**config.mk**
```make
export PLATFORM = ihp-sg13g2
export DESIGN_NAME = alu_handshake_unit
export DESIGN_NICKNAME = d
export VERILOG_FILES = /design/src/rtl/alu_pkg.sv /design/src/rtl/alu_mul_iter.sv /design/src/rtl/alu_handshake_unit.sv
export SDC_FILE = /design/constraint.sdc
export NUM_CORES = 1
export LEC_CHECK = 0
export ABC_AREA = 1
export BUFFER_PORTS_ARGS = -buffer_cell sg13g2_buf_4
export CAP_MARGIN = 20
export CORE_MARGIN = 17
export CORE_UTILIZATION = 35
export CTS_CLUSTER_DIAMETER = 50
export DETAILED_ROUTE_END_ITERATION = 16
export GPL_TIMING_DRIVEN = 0
export SLEW_MARGIN = 20
export SYNTH_ARGS = -nofsm -noshare
export SYNTH_HDL_FRONTEND = slang
export SYNTH_HIERARCHICAL = 1
export SYNTH_SLANG_ARGS = --single-unit
```
**constraint.sdc**
```tcl
create_clock -name clk -period 1.9 [get_ports clk]
set_input_delay 0.57 -clock clk [delete_from_list [all_inputs] [get_ports clk]]
set_output_delay 0.57 -clock clk [all_outputs]
set_load 0.01 [all_outputs]
```
**src/rtl/alu_pkg.sv**
```systemverilog
// ---------------------------------------------------------------------------
// alu_pkg
// Shared definitions for the handshaked ALU responder:
//   - ALU_W     : default operand width (results are 2*ALU_W wide)
//   - OP_*      : 3-bit opcode encoding
//   - state_t   : control FSM state encoding (IDLE, MUL, RESP)
// ---------------------------------------------------------------------------
package alu_pkg;

  localparam int ALU_W = 4;

  localparam logic [2:0] OP_ADD = 3'd0;
  localparam logic [2:0] OP_SUB = 3'd1;
  localparam logic [2:0] OP_MUL = 3'd2;
  localparam logic [2:0] OP_AND = 3'd3;
  localparam logic [2:0] OP_OR  = 3'd4;
  localparam logic [2:0] OP_XOR = 3'd5;
  localparam logic [2:0] OP_SHL = 3'd6;
  localparam logic [2:0] OP_LTU = 3'd7;

  typedef enum logic [1:0] {
    IDLE = 2'd0,
    MUL  = 2'd1,
    RESP = 2'd2
  } state_t;

endpackage

```
**src/rtl/alu_mul_iter.sv**
```systemverilog
// ---------------------------------------------------------------------------
// alu_mul_iter
// Iterative unsigned shift-add multiplier, one partial-product step per cycle.
// Ports:
//   clk, rst      : clock, synchronous active-high reset
//   start         : load a/b and begin (pulse, one cycle)
//   a, b          : W-bit unsigned operands
//   done          : high during the final step cycle
//   product       : 2W-bit result, valid while done is high
// A start loads operands; the next ITER cycles each perform one step. done is
// asserted combinationally in the last step so the caller can register the
// final product on the same edge that retires the step.
// ---------------------------------------------------------------------------
module alu_mul_iter #(
  parameter int W    = 4,
  parameter int ITER = W
) (
  input  logic           clk,
  input  logic           rst,
  input  logic           start,
  input  logic [W-1:0]   a,
  input  logic [W-1:0]   b,
  output logic           done,
  output logic [2*W-1:0] product
);

  localparam int CW = (ITER > 1) ? $clog2(ITER) : 1;

  logic [2*W-1:0] acc_reg;
  logic [2*W-1:0] mcand_reg;
  logic [W-1:0]   mplier_reg;
  logic [CW-1:0]  cnt_reg;
  logic           busy_reg;
  logic [2*W-1:0] acc_next;

  // Add the shifted multiplicand when the current multiplier LSB is set.
  assign acc_next = acc_reg + (mplier_reg[0] ? mcand_reg : '0);
  assign done     = busy_reg && (cnt_reg == CW'(ITER - 1));
  assign product  = acc_next;

  always_ff @(posedge clk) begin
    if (rst) begin
      acc_reg    <= '0;
      mcand_reg  <= '0;
      mplier_reg <= '0;
      cnt_reg    <= '0;
      busy_reg   <= 1'b0;
    end else if (start) begin
      acc_reg    <= '0;
      mcand_reg  <= {{W{1'b0}}, a};
      mplier_reg <= b;
      cnt_reg    <= '0;
      busy_reg   <= 1'b1;
    end else if (busy_reg) begin
      acc_reg    <= acc_next;
      mcand_reg  <= mcand_reg << 1;
      mplier_reg <= mplier_reg >> 1;
      cnt_reg    <= cnt_reg + CW'(1);
      if (done) begin
        busy_reg <= 1'b0;
      end
    end
  end

endmodule

```
**src/rtl/alu_handshake_unit.sv**
```systemverilog
// ---------------------------------------------------------------------------
// alu_handshake_unit
// Synchronous ALU responder: accepts one {a, b, sel} request over a
// valid/ready handshake and returns the 2W-bit result over a second
// valid/ready handshake. MUL is iterative (W extra cycles); all other ops
// respond the cycle after acceptance.
// Ports:
//   clk, rst                   : clock, synchronous active-high reset
//   req_valid/req_ready        : request handshake
//   req_a, req_b, req_sel      : operands and opcode
//   resp_valid/resp_ready      : response handshake
//   resp_out, resp_sel         : result and echoed opcode
//   resp_zero, resp_carry      : result flags (only with ALU_FLAGS_EN defined)
// Optional feature macro: ALU_FLAGS_EN
// ---------------------------------------------------------------------------
module alu_handshake_unit
  import alu_pkg::*;
#(
  parameter int W = ALU_W
) (
  input  logic           clk,
  input  logic           rst,
  input  logic           req_valid,
  output logic           req_ready,
  input  logic [W-1:0]   req_a,
  input  logic [W-1:0]   req_b,
  input  logic [2:0]     req_sel,
  output logic           resp_valid,
  input  logic           resp_ready,
  output logic [2*W-1:0] resp_out,
  output logic [2:0]     resp_sel
`ifdef ALU_FLAGS_EN
  ,
  output logic           resp_zero,
  output logic           resp_carry
`endif
);

  localparam int MUL_ITER = W;

  state_t         state_reg;
  state_t         state_next;
  logic           accept;
  logic           mul_start;
  logic           mul_done;
  logic [2*W-1:0] mul_product;
  logic [2*W-1:0] a_ext;
  logic [2*W-1:0] b_ext;
  logic [2*W-1:0] sum;
  logic [2*W-1:0] alu_result;
  logic [2*W-1:0] resp_out_reg;
  logic [2:0]     resp_sel_reg;

  assign a_ext     = {{W{1'b0}}, req_a};
  assign b_ext     = {{W{1'b0}}, req_b};
  assign sum       = a_ext + b_ext;
  assign accept    = req_valid && req_ready;
  assign mul_start = accept && (req_sel == OP_MUL);

  alu_mul_iter #(
    .W    (W),
    .ITER (MUL_ITER)
  ) u_mul (
    .clk     (clk),
    .rst     (rst),
    .start   (mul_start),
    .a       (req_a),
    .b       (req_b),
    .done    (mul_done),
    .product (mul_product)
  );

  // Single-cycle opcodes; MUL is produced by the iterative multiplier.
  always_comb begin
    alu_result = '0;
    case (req_sel)
      OP_ADD:  alu_result = sum;
      OP_SUB:  alu_result = a_ext - b_ext;
      OP_AND:  alu_result = a_ext & b_ext;
      OP_OR:   alu_result = a_ext | b_ext;
      OP_XOR:  alu_result = a_ext ^ b_ext;
      OP_SHL:  alu_result = a_ext << req_b[2:0];
      OP_LTU:  alu_result = {{(2*W-1){1'b0}}, (req_a < req_b)};
      default: alu_result = '0;
    endcase
  end

  // State register
  always_ff @(posedge clk) begin
    if (rst) begin
      state_reg <= IDLE;
    end else begin
      state_reg <= state_next;
    end
  end

  // Next-state logic
  always_comb begin
    state_next = state_reg;
    case (state_reg)
      IDLE:    if (accept) state_next = (req_sel == OP_MUL) ? MUL : RESP;
      MUL:     if (mul_done) state_next = RESP;
      RESP:    if (resp_ready) state_next = IDLE;
      default: state_next = IDLE;
    endcase
  end

  // Outputs. req_ready is gated by rst so nothing is accepted in a reset cycle.
  always_comb begin
    req_ready  = 1'b0;
    resp_valid = 1'b0;
    case (state_reg)
      IDLE:    req_ready  = !rst;
      RESP:    resp_valid = 1'b1;
      default: ;
    endcase
  end

  // Result registers only load on accept or MUL completion, so they hold
  // steady for the whole RESP state regardless of resp_ready.
  always_ff @(posedge clk) begin
    if (rst) begin
      resp_out_reg <= '0;
      resp_sel_reg <= '0;
    end else if (accept) begin
      resp_sel_reg <= req_sel;
      if (req_sel != OP_MUL) begin
        resp_out_reg <= alu_result;
      end
    end else if ((state_reg == MUL) && mul_done) begin
      resp_out_reg <= mul_product;
    end
  end

  assign resp_out = resp_out_reg;
  assign resp_sel = resp_sel_reg;

`ifdef ALU_FLAGS_EN
  logic zero_reg;
  logic carry_reg;
  logic carry_calc;

  // Carry out of the W-bit add, or borrow for subtract.
  assign carry_calc = (req_sel == OP_ADD) ? sum[W] :
                      (req_sel == OP_SUB) ? (req_a < req_b) : 1'b0;

  always_ff @(posedge clk) begin
    if (rst) begin
      zero_reg  <= 1'b0;
      carry_reg <= 1'b0;
    end else if (accept && (req_sel != OP_MUL)) begin
      zero_reg  <= (alu_result == '0);
      carry_reg <= carry_calc;
    end else if ((state_reg == MUL) && mul_done) begin
      zero_reg  <= (mul_product == '0);
      carry_reg <= 1'b0;
    end
  end

  assign resp_zero  = zero_reg;
  assign resp_carry = carry_reg;
`endif

endmodule

```
== Yosys cells after proc, flatten, opt, wreduce, memory -nomap -nowiden ==
Cells that the tools add are included.

* Logic and storage cells: 64
* Input bits: 15
* Bits in registers: 36
* Output and inout port bits: 13

* Equality and inequality tests: 15
* Bitwise gates (word level): 3
* Reductions and logical operators: 12
* Add/sub/neg operators: 4
* Muxes and demuxes: 19
* Magnitude comparators: 1
* Shift operators: 1

{| class="wikitable"
|+ Operators by type and width
! kind !! count
|-
| $pmux 8 s7 || 1
|-
| $mux 8 || 4
|-
| $mux 4 || 4
|-
| $eq 3x3->1 const B || 4
|-
| $add 8x8->8 || 1
|-
| $mux 2 || 4
|-
| $shl 4x3->8 || 1
|-
| $eq 3x2->1 const B || 2
|-
| $ne 2x2->1 const B || 3
|-
| $pmux 2 s3 || 1
|-
| $add 4x4->5 || 1
|-
| $mux 1 || 5
|-
| $sub 4x4->5 || 1
|-
| $and 4x4->4 || 1
|-
| $eq 2x2->1 const B || 2
|-
| $logic_and 1x1->1 || 4
|-
| $lt 4x4->1 || 1
|-
| $or 4x4->4 || 1
|-
| $reduce_bool 2->1 || 2
|-
| $xor 4x4->4 || 1
|-
| $eq 3x1->1 const B || 1
|-
| $logic_not 3->1 || 1
|-
| $ne 3x2->1 const B || 1
|-
| $reduce_and 3->1 || 1
|-
| other kinds (7) || 7
|}

== Longest topological paths before layout ==
Gate-level depths: netlist of the first run.

* Depth in word-level cells: 5
* Gate-level depth with buffers: 18
* Depth with buffers taken out: 18

== Cells and area by module ==
Netlist of the first run, hierarchy kept.

{| class="wikitable"
|+ By module, submodules not included
! module !! sequential area each (um2) !! area each (um2) !! instances !! cells an instance
|-
| alu_mul_iter || 1126.7 || 2282.5 || 1 || 154
|-
| alu_handshake_unit || 636.9 || 2164.4 || 1 || 197
|}

== Least setup slack after synthesis of the first run ==
No wires, ideal clock.

* Path kind: input port to flip-flop
* From: input rst
* To: register u_mul.mcand_reg[1]
* Required time: 1.761 ns
* Stages on the path: 7
* Path buffers: 2
* Arrival: 1.434 ns
* Setup slack: 0.327 ns
* Setup time: 0.139 ns
* Cells stage by stage: nor3_2 > nand2_2 > buf_1 > nor2_1 > buf_1 > o21ai_1 > a221oi_1

* Cells in the longest elaborated chain, start to end: 5
* Elaborated cells on any way between the ends: 6
* Those cells by class: mux: 2; reduce/logical: 4

{| class="wikitable"
|+ RTL lines
! item !! line !! source
|-
| from (decl) || alu_handshake_unit.sv:22 || <nowiki>input logic rst,</nowiki>
|-
| $logic_not 1->1 (*) || alu_handshake_unit.sv:113 || <nowiki>IDLE: req_ready = !rst;</nowiki>
|-
| $mux 1 (*) || alu_handshake_unit.sv:112 || <nowiki>case (state_reg)</nowiki>
|-
| $logic_and 1x1->1 (*) || alu_handshake_unit.sv:57 || <nowiki>assign accept = req_valid && req_ready;</nowiki>
|-
| $logic_and 1x1->1 (*) || alu_handshake_unit.sv:58 || <nowiki>assign mul_start = accept && (req_sel == OP_MUL);</nowiki>
|-
| net mul_start || alu_handshake_unit.sv:44 || <nowiki>logic mul_start;</nowiki>
|-
| $mux 4 or $reduce_bool 2->1 (tied branches) || -- ||
|-
| to (signal assigned) || alu_mul_iter.sv:50 || <nowiki>mcand_reg <= {{W{1'b0}}, a};</nowiki>
|-
| to (signal assigned) || alu_mul_iter.sv:56 || <nowiki>mcand_reg <= mcand_reg << 1;</nowiki>
|-
| to (decl) || alu_mul_iter.sv:30 || <nowiki>logic [2*W-1:0] mcand_reg;</nowiki>
|}

The timed path passes the listed nets; every way through them passes the cells marked *.
A chain may end at the register's enable or synchronous reset.

== Worst setup path in the final report of the first run ==
* From: input rst
* To: register u_mul.mplier_reg[2]

* Cells in the longest elaborated chain, start to end: 5
* Elaborated cells on any way between the ends: 6
* Those cells by class: mux: 2; reduce/logical: 4

{| class="wikitable"
|+ RTL lines
! item !! line !! source
|-
| $logic_not 1->1 (*) || alu_handshake_unit.sv:113 ||
|-
| $mux 1 (*) || alu_handshake_unit.sv:112 ||
|-
| $logic_and 1x1->1 (*) || alu_handshake_unit.sv:57 ||
|-
| $logic_and 1x1->1 (*) || alu_handshake_unit.sv:58 ||
|-
| net mul_start || alu_handshake_unit.sv:44 ||
|-
| $mux 4 or $reduce_bool 2->1 (tied branches) || -- ||
|-
| to (signal assigned) || alu_mul_iter.sv:57 || <nowiki>mplier_reg <= mplier_reg >> 1;</nowiki>
|-
| to (decl) || alu_mul_iter.sv:31 || <nowiki>logic [W-1:0] mplier_reg;</nowiki>
|}

Marked as above.

==> results of run 1 <==
layout by cell type, fill, tap and decap left out, types with 4 or more instances in the layout:
cell type	n
nand3_1	29
dfrbpq_1	36
nor2_1	21
nor2b_1	8
o21ai_1	36
buf_2	8
nand2_2	12
xor2_1	7
a21oi_1	40
tiehi	36
nand2_1	50
nor3_1	16
a221oi_1	4
buf_4	36
buf_1	13
nand2b_1	14
a22oi_1	4
inv_1	52
worst max-delay path by stage:
stage | endpoint | slack, ns | cells past startpoint
floorplan | u_mul/mcand_reg[1] | 0.33 | 7
global placement | u_mul/mplier_reg[2] | -0.03 | 8
detailed placement | u_mul/mplier_reg[2] | -0.32 | 11
CTS | u_mul/mplier_reg[2] | 0.003 | 11
global route | resp_out[7] | 0.005 | 17
finish | u_mul/mplier_reg[2] | 0.15 | 11
repair_timing:
item                                   CTS  global route
setup buffers                            0             0
pin swaps                                0             1
hold buffers                             0             0
setup endpoints to repair               12            15
gates resized for setup                  2             4
endpoints found under the hold margin    0             0
through the flow:
step / power (mW) / worst slack, ns / utilization (%) / cell area (µm²) / hold WS [ns]
3_5_place_dp: 1.27 / -0.320 / 42.0 / 5170 / 0.291
4_1_cts: 1.64 / 0.00290 / 43.3 / 5330 / 0.304
2_1_floorplan: 1.19 / 0.327 / - / 4690 / 0.291
5_1_grt: 1.70 / 0.00467 / 43.4 / 5340 / 0.323
3_3_place_gp: 1.27 / -0.0334 / 41.3 / 5090 / 0.289
6_report: 1.63 / 0.152 / 43.4 / 5340 / 0.304
cell type report:
class | count | area [µm²]
Clock buffer | 9 | 131
Sequential cell | 36 | 1760
Inverter | 51 | 283
Clock inverter | 4 | 21.8
Fill cell | 805 | 6970
Multi-Input combinational cell | 252 | 2300
Buffer | 10 | 94.3
Tie cell | 36 | 261
Timing Repair Buffer | 39 | 488
cells by family after synthesis:
family,Yosys count,synth area share [%]
buffers and inverters,61,8.49
other,2,0.326
and+or+nand+nor,155,29.5
xor gates and xnor gates,10,3.26
AOI/OAI and AO/OA,87,18.7
DFF,36,39.7
where the power goes:
part	switching [mW]	internal, mW	total (mW)
Combinational	0.117	0.0777	0.194
Sequential	0.0116	1.06	1.07
Clock	0.186	0.180	0.366
routing by layer:
metal | track usage [%] | routed length, µm
Metal2 | 14.4 | 4500
Metal3 | 9.61 | 4070
Metal4 | 0 | 220
Metal5 | 0 | 0
synth_stat cells:
| master | instances | area, µm² |
|---|---|---|
| a21oi_1 | 40 | 363 |
| nor3_2 | 1 | 16.3 |
| nor2b_1 | 8 | 72.6 |
| buf_8 | 1 | 23.6 |
| nor3_1 | 16 | 145 |
| a22oi_1 | 4 | 43.4 |
| inv_2 | 3 | 21.8 |
| nand2_1 | 50 | 363 |
| nor2_1 | 22 | 160 |
| a21oi_2 | 2 | 29.0 |
| nand4_1 | 1 | 10.9 |
| inv_1 | 48 | 261 |
| a221oi_1 | 4 | 58.1 |
| nand2_2 | 12 | 131 |
| nand3b_1 | 2 | 25.4 |
| dfrbpq_1 | 36 | 1760 |
| a21o_1 | 1 | 12.7 |
| buf_1 | 6 | 43.5 |
| nand3_1 | 29 | 263 |
| nand2b_1 | 14 | 127 |
| xor2_1 | 7 | 102 |
| buf_2 | 3 | 27.2 |
| o21ai_1 | 36 | 327 |
| xnor2_1 | 3 | 43.5 |
| tiehi | 2 | 14.5 |
worst min-delay path, delay by kind of cell, from the launching register on:
kind               cells  cell delay (ns)
AOI/OAI and AO/OA      1             0.04
and+or+nand+nor        1             0.05
DFF                    1             0.19
==> flow_summary_export.csv, run 1 <==
group,metric,value,unit
drt,wirelength,8.78,mm
finish,drive_gt1_share,14.6,%
synthesis,syn_inst,351,
critical_path,start_kind,"primary input",
min_path,hold_end,"resp_sel[0]",
timing,layout_worst_path_cycle_share,92.0,%
clocking,cts_tree,"built",
critical_path,startpoint,"rst",
clocking,clkTransAtPathRegs,0.04,ns
critical_path,crit_top_cell,"buf_2",
timing,drv_fanout,0,
clocking,cts_max_level,3,
timing,setup_viol,0,
global_route,grt_pass1_vias,2497,
die,core,12300,µm²
finish,area_growth,20.0,%
critical_path,slowest_delay,0.15,ns
die,die_h,147,µm
critical_path,crit_family,"buffers and inverters",
synthesis,yosysUniqueCellTypes,25,
critical_path,regToRegSetupSlack,0.18,ns
synthesis,seq_area_frac_synth,39.7,%
critical_path,worst-path-max-fanout,8,
finish,stdcell_count,437,
timing,hold_viol_final,0,
critical_path,cp.required,1.98,ns
die,dieArea,21500,µm²
clocking,clock-sinks,36,
place,finalWeightedCongestion,0.480,
global_route,grt_first_pass_wirelength,14.6,mm
die,core.rowCount,29,
critical_path,cp.arrival,1.83,ns
job,drv_cap,0,
drt,final_antenna_net_count,0,
synthesis,syn_avg_cell_area,12.7,µm²
timing,fin_skew,0.00507,ns
timing,worst_pin_slew,0.334,ns
pwr,leakagePower,451,nW
critical_path,reg2reg_depth,17,
finish,nNetsFinal,450,
drt,wire_per_inst,20.1,µm
synthesis,ys_ff_latch,36,
synthesis,synthesis.area,4450,µm²
min_path,hold_depth,2,
critical_path,path_buf_inv,6,
clocking,cts-root-buf,"buf_4",
min_path,hp-start,"resp_sel[0]",
drt,drt_first_pass_iters,4,
critical_path,rr_endpoint,"resp_out[7]",
die,dieWidth,147,µm
timing,rsz0062_at_grt,"no",
place,place_inst,424,
global_route,grt_max_degree,9,
timing,relSlewSlack,86.7,%
outcome,outcome,"finished, final reports clean",
critical_path,worstPathCellList,"buf_4 > buf_2 > nor3_2 > nand2_2 > buf_1 > buf_2 > nor2_2 > buf_1 > buf_2 > o21ai_1 > a221oi_1",
die,taps,0,
pwr,ir_drop,3.12,mV
critical_path,cp_slowest_cell,"a221oi_1",
drt,drtIter0Drc,158,
die,num_io_pins,28,
global_route,grt_overflow,0,
drt,viasPerCell,5.53,
critical_path,crit_type,"primary input to flip-flop",
place,hpwlAfterDp,7.07,mm
clocking,clock_latency,0.23,ns
timing,fmax,0.572,GHz
min_path,hp-class,"flip-flop to flip-flop",
die,start_util,36.1,%
clocking,cts_made_buffers,9,
global_route,antenna_found_initial,0,
critical_path,worst_setup_path_end_kind,"flip-flop",
synthesis,yosys_warnings,4,
timing,fin_tns_setup,0,ns
timing,slew_violations,0,
timing,period_needed,1.75,ns
clocking,cts.path.max_buffers,2,
critical_path,r2r-start,"u_mul/mplier_reg[0]",
finish,diodes,0,
drt,drc_errors,0,
pwr,power.density,305,nW/µm²
place,portBuffers,27,
drt,vias,2417,
global_route,grt_usage,5.87,%
Power figures use the tool's default switching activity.
==> run 2, diff against run 1 <==
==> constraint.sdc (replaced) <==
create_clock -name clk -period 2.1 [get_ports clk]
set_input_delay 0.63 -clock clk [delete_from_list [all_inputs] [get_ports clk]]
set_output_delay 0.63 -clock clk [all_outputs]
set_load 0.01 [all_outputs]
==> flow_summary_export.csv, run 2 (same netlist as run 1, synthesis figures left out) <==
group,metric,value,unit
pwr,leakagePower,451,nW
timing,fmax,0.536,GHz
critical_path,path_buf_inv,6,
finish,final_cell_mix,"inv_1, nand2_1, a21oi_1",
global_route,grt_first_pass_wirelength,14.5,mm
timing,layout_worst_path_cycle_share,88.9,%
timing,period_needed,1.87,ns
clocking,clkTransAtPathRegs,0.04,ns
critical_path,start_kind,"primary input",
drt,wl_metal4,169,µm
clocking,clock_latency,0.23,ns
finish,stdcell_count,437,
drt,drc_errors,0,
die,dieArea,21500,µm²
job,drv_cap,0,
pwr,power.density,276,nW/µm²
critical_path,cp.required,2.18,ns
critical_path,slowest_delay,0.16,ns
global_route,grt_pass1_vias,2489,
drt,wl_metal2,4.53,mm
drt,vias,2414,
finish,area_growth,20.0,%
timing,rsz0062_at_grt,"no",
critical_path,crit_family,"buffers and inverters",
finish,layout_commonest_cell,"inv_1",
timing,setup_viol,0,
drt,wire_per_inst,20.0,µm
critical_path,worst-path-max-fanout,8,
critical_path,worst_setup_path_end_kind,"flip-flop",
drt,drtIter0Drc,140,
critical_path,worstPathCellList,"buf_4 > buf_2 > nor3_2 > nand2_2 > buf_1 > buf_1 > nor2_2 > buf_1 > buf_2 > o21ai_1 > a221oi_1",
timing,hold_viol_final,0,
timing,drv_fanout,0,
clocking,cts-root-buf,"buf_4",
global_route,grt_max_degree,9,
global_route,antenna_found_initial,0,
finish,post-route-cell-area,5330,µm²
die,start_util,36.1,%
finish,nNetsFinal,450,
drt,viasPerCell,5.52,
die,core,12300,µm²
critical_path,cp.arrival,1.95,ns
drt,drt_first_pass_iters,4,
outcome,outcome,"finished, final reports clean",
place,portBuffers,27,
drt,final_antenna_net_count,0,
drt,wl_metal3,4.05,mm
place,placed_cell_area,5170,µm²
clocking,cts_tree,"built",
clocking,cts_max_level,3,
finish,diodes,0,
timing,hold_ws,0.304,ns
global_route,grt_usage,5.86,%
critical_path,crit_top_cell,"buf_1",
drt,wirelength,8.75,mm
pwr,ir_drop,3.91,mV
finish,drive_gt1_share,14.2,%
timing,relSlewSlack,87.5,%
place,hpwlAfterDp,7.07,mm
timing,fin_tns_setup,0,ns
critical_path,cp_slowest_cell,"nor2_2",
timing,fin_skew,0.00506,ns
place,place_inst,424,
die,num_io_pins,28,
clocking,clock-sinks,36,
die,taps,0,
place,finalWeightedCongestion,0.480,
critical_path,crit_type,"primary input to flip-flop",
timing,worst_pin_slew,0.315,ns
clocking,cts_made_buffers,9,
timing,slew_violations,0,
die,die_h,147,µm
global_route,grt_overflow,0,
clocking,cts.path.max_buffers,2,
min_path,hp-class,"flip-flop to flip-flop",
die,dieWidth,147,µm
die,core.rowCount,29,
[run 2: cell count changes in the layout (fill, tap and decap cells not counted)]
cell   previous run  this run
buf_1            13        15
buf_2             8         6
[run 2: through the flow]
| step | utilization, % | setup slack [ns] | power, mW |
|---|---|---|---|
| floorplan | - | 0.467 | 1.08 |
| global placement | 41.3 | 0.107 | 1.15 |
| detailed placement | 42.0 | -0.180 | 1.15 |
| CTS | 43.3 | 0.0518 | 1.48 |
| global route | 43.3 | 0.0715 | 1.54 |
| finish | 43.3 | 0.234 | 1.47 |
[run 2: area by class of cell]
class	count	area, µm²
Fill cell	804	6980
Clock buffer	9	131
Multi-Input combinational cell	252	2300
Inverter	51	283
Timing Repair Buffer	39	484
Sequential cell	36	1760
Tie cell	36	261
Clock inverter	4	21.8
Buffer	10	94.3
[run 2: worst min-delay path, delay by kind of cell, from the launching register on]
| family | cells | cell delay [ns] |
|---|---|---|
| compound gates | 1 | 0.04 |
| flops | 1 | 0.19 |
| simple gates | 1 | 0.05 |
[run 2: power by group]
part	switching, mW	internal (mW)
Sequential	0.0106	0.958
Combinational	0.105	0.0699
Clock	0.168	0.163
Total	0.284	1.19
[run 2: routing by layer]
layer,share of wire [%],track usage (%)
Metal5,0,0
Metal4,1.9,0
Metal3,46,9.56
Metal2,52,14.4
[run 2: what timing repair did]
action / 4_1_cts / 5_1_grt
setup buffers: 0 / 0
endpoints found under the setup margin: 0 / 14
gates resized for setup: 0 / 4
hold buffers: 0 / 0
[run 2: final timing paths]
kind	startpoint	end	slack, ns	cells past startpoint
hold reg to reg	resp_sel[0]	resp_sel[0]	0.30	2
setup / recovery	rst	u_mul/mplier_reg[2]	0.23	11
hold / removal	resp_sel[0]	resp_sel[0]	0.30	2
setup reg to reg	u_mul/mplier_reg[0]	resp_out[7]	0.38	17
==> run 3, diff against run 2 <==
--- a/config.mk
+++ b/config.mk
@@ -5,7 +5,6 @@
 export SDC_FILE = /design/constraint.sdc
 export NUM_CORES = 1
 export LEC_CHECK = 0
-export ABC_AREA = 1
 export BUFFER_PORTS_ARGS = -buffer_cell sg13g2_buf_4
 export CAP_MARGIN = 20
 export CORE_MARGIN = 17
==> flow_summary_export.csv, run 3 <==
group,metric,value,unit
die,core,14200,µm²
die,dieWidth,156,µm
die,taps,0,
die,dieArea,24200,µm²
clocking,clock_latency,0.23,ns
finish,drive_gt1_share,10.6,%
drt,wirelength,10.9,mm
critical_path,cp.arrival,2.07,ns
timing,hold_ws,0.300,ns
timing,drv_fanout,0,
pwr,power.density,243,nW/µm²
clocking,cts_made_buffers,9,
clocking,cts.path.max_buffers,2,
timing,fmax,0.510,GHz
outcome,outcome,"finished, final reports clean",
synthesis,yosysUniqueCellTypes,35,
finish,fillCellCount,926,
global_route,grt_pass1_vias,2866,
drt,drt_first_pass_iters,4,
synthesis,synthTopCellsByArea,"dfrbpq_1, a21oi_1, nor2_1",
finish,post-route-cell-area,6180,µm²
clocking,cts-root-buf,"buf_4",
finish,multiInputGateArea,3120,µm²
die,num_io_pins,28,
global_route,antenna_found_initial,0,
min_path,hp-class,"flip-flop to flip-flop",
finish,area_growth,19.5,%
drt,drc_errors,0,
job,drv_cap,0,
synthesis,synth_ff_type,"dfrbpq_1",
critical_path,worst-path-max-fanout,8,
clocking,clock-sinks,36,
critical_path,slowest_delay,0.17,ns
die,core.rowCount,31,
synthesis,ys_top_cells_by_count,"a21oi_1, nor2_1, nand2_1",
critical_path,cp_slowest_cell,"buf_1",
die,start_util,36.5,%
pwr,leakagePower,516,nW
critical_path,path_buf_inv,7,
critical_path,worst_setup_path_end_kind,"flip-flop",
timing,layout_worst_path_cycle_share,93.3,%
drt,final_antenna_net_count,0,
finish,final_cell_mix,"nor2_1, a21oi_1, buf_1",
synthesis,yosysTopAreaCell,"dfrbpq_1",
global_route,grt_usage,6.30,%
drt,vias,2871,
place,finalWeightedCongestion,0.471,
place,place_inst,471,
timing,relSlewSlack,89.5,%
clocking,clkTransAtPathRegs,0.04,ns
critical_path,worstPathCellList,"buf_4 > buf_1 > nor3_2 > nand2_2 > buf_1 > nor2_1 > buf_1 > or2_1 > buf_1 > buf_1 > buf_2 > nor2_1",
synthesis,ys_ff_latch,36,
synthesis,synthesis.area,5170,µm²
drt,wire_per_inst,22.3,µm
drt,viasPerCell,5.86,
pwr,ir_drop,3.45,mV
critical_path,crit_top_cell,"buf_1",
timing,setup_viol,0,
critical_path,start_kind,"primary input",
critical_path,crit_type,"primary input to flip-flop",
finish,stdcell_count,490,
die,die_h,156,µm
place,portBuffers,26,
synthesis,yosys_warnings,4,
synthesis,seq_area_frac_synth,34.1,%
finish,seq_area,1760,µm²
critical_path,crit_family,"buffers and inverters",
clocking,cts_tree,"built",
global_route,grt_max_degree,9,
timing,slew_violations,0,
drt,drtIter0Drc,200,
finish,nNetsFinal,503,
synthesis,syn_avg_cell_area,13.4,µm²
finish,diodes,0,
global_route,grt_first_pass_wirelength,17.4,mm
critical_path,cp.required,2.21,ns
clocking,cts_max_level,3,
timing,worst_pin_slew,0.264,ns
timing,period_needed,1.96,ns
timing,fin_skew,0.00662,ns
timing,hold_viol_final,0,
place,placed_cell_area,5970,µm²
synthesis,syn_inst,387,
synthesis,synth_top_area_share,34.1,%
place,hpwlAfterDp,8.66,mm
global_route,grt_overflow,0,
run 3: cell families after synthesis:
group           share of synthesized area, %
compound gates                          18.7
buf+inv                                 5.58
xor+xnor                                6.73
simple gates                            32.1
flops                                   34.1
mux                                     2.52
other cells                            0.281
run 3: path summary, 6_finish.rpt:
kind / from / end / slack [ns] / depth (start not counted)
max: rst / u_mul/acc_reg[1] / 0.14 / 12
min: resp_sel[0] / resp_sel[0] / 0.30 / 2
max reg2reg: u_mul/busy_reg / resp_out[3] / 0.21 / 11
min reg2reg: resp_sel[0] / resp_sel[0] / 0.30 / 2
run 3: repair_timing:
item | in CTS | in global routing
pin swaps | 0 | 1
hold buffers | 0 | 0
setup buffers | 0 | 6
gates resized for setup | 1 | 2
gates cloned | 0 | 0
endpoints found under the setup margin | 10 | 16
run 3: area by class of cell:
cell class	instances	share of cell area (%)
plain buffers	22	3.52
clock buffers	9	2.11
clock inverters	4	0.352
inverters	13	1.14
multi-input cells	314	50.4
flip-flops and latches	36	28.5
tie cells	36	4.23
repair buffers	56	9.72
run 3: worst min-delay path: stages (launching register included):
cell,delay [ns]
dfrbpq_1,0.18
nand2b_1,0.04
o21ai_1,0.05
run 3: power by group:
| part | internal (mW) | switching (mW) | total (mW) |
|---|---|---|---|
| Clock | 0.163 | 0.174 | 0.337 |
| Combinational | 0.0938 | 0.103 | 0.197 |
| Sequential | 0.953 | 0.0130 | 0.966 |
run 3: metrics by stage:
| stage | utilization, % | total power, mW | TNS, ns | setup WS [ns] |
|---|---|---|---|---|
| floorplan | - | 1.09 | 0 | 0.240 |
| global placement | 40.9 | 1.16 | -0.850 | -0.0855 |
| detailed placement | 42.1 | 1.17 | -3.40 | -0.232 |
| CTS | 43.3 | 1.51 | 0 | 0.0706 |
| global route | 43.6 | 1.57 | -0.0108 | -0.0108 |
| finish | 43.6 | 1.50 | 0 | 0.140 |
run 3: routing by layer:
layer   up-vias  routed length, µm  global-route usage (%)
Metal4        0                228                       0
Metal3       42               4970                    10.3
Metal1     1534                  -                       -
Metal5        -                  0                       0
Metal2     1295               5730                    15.5
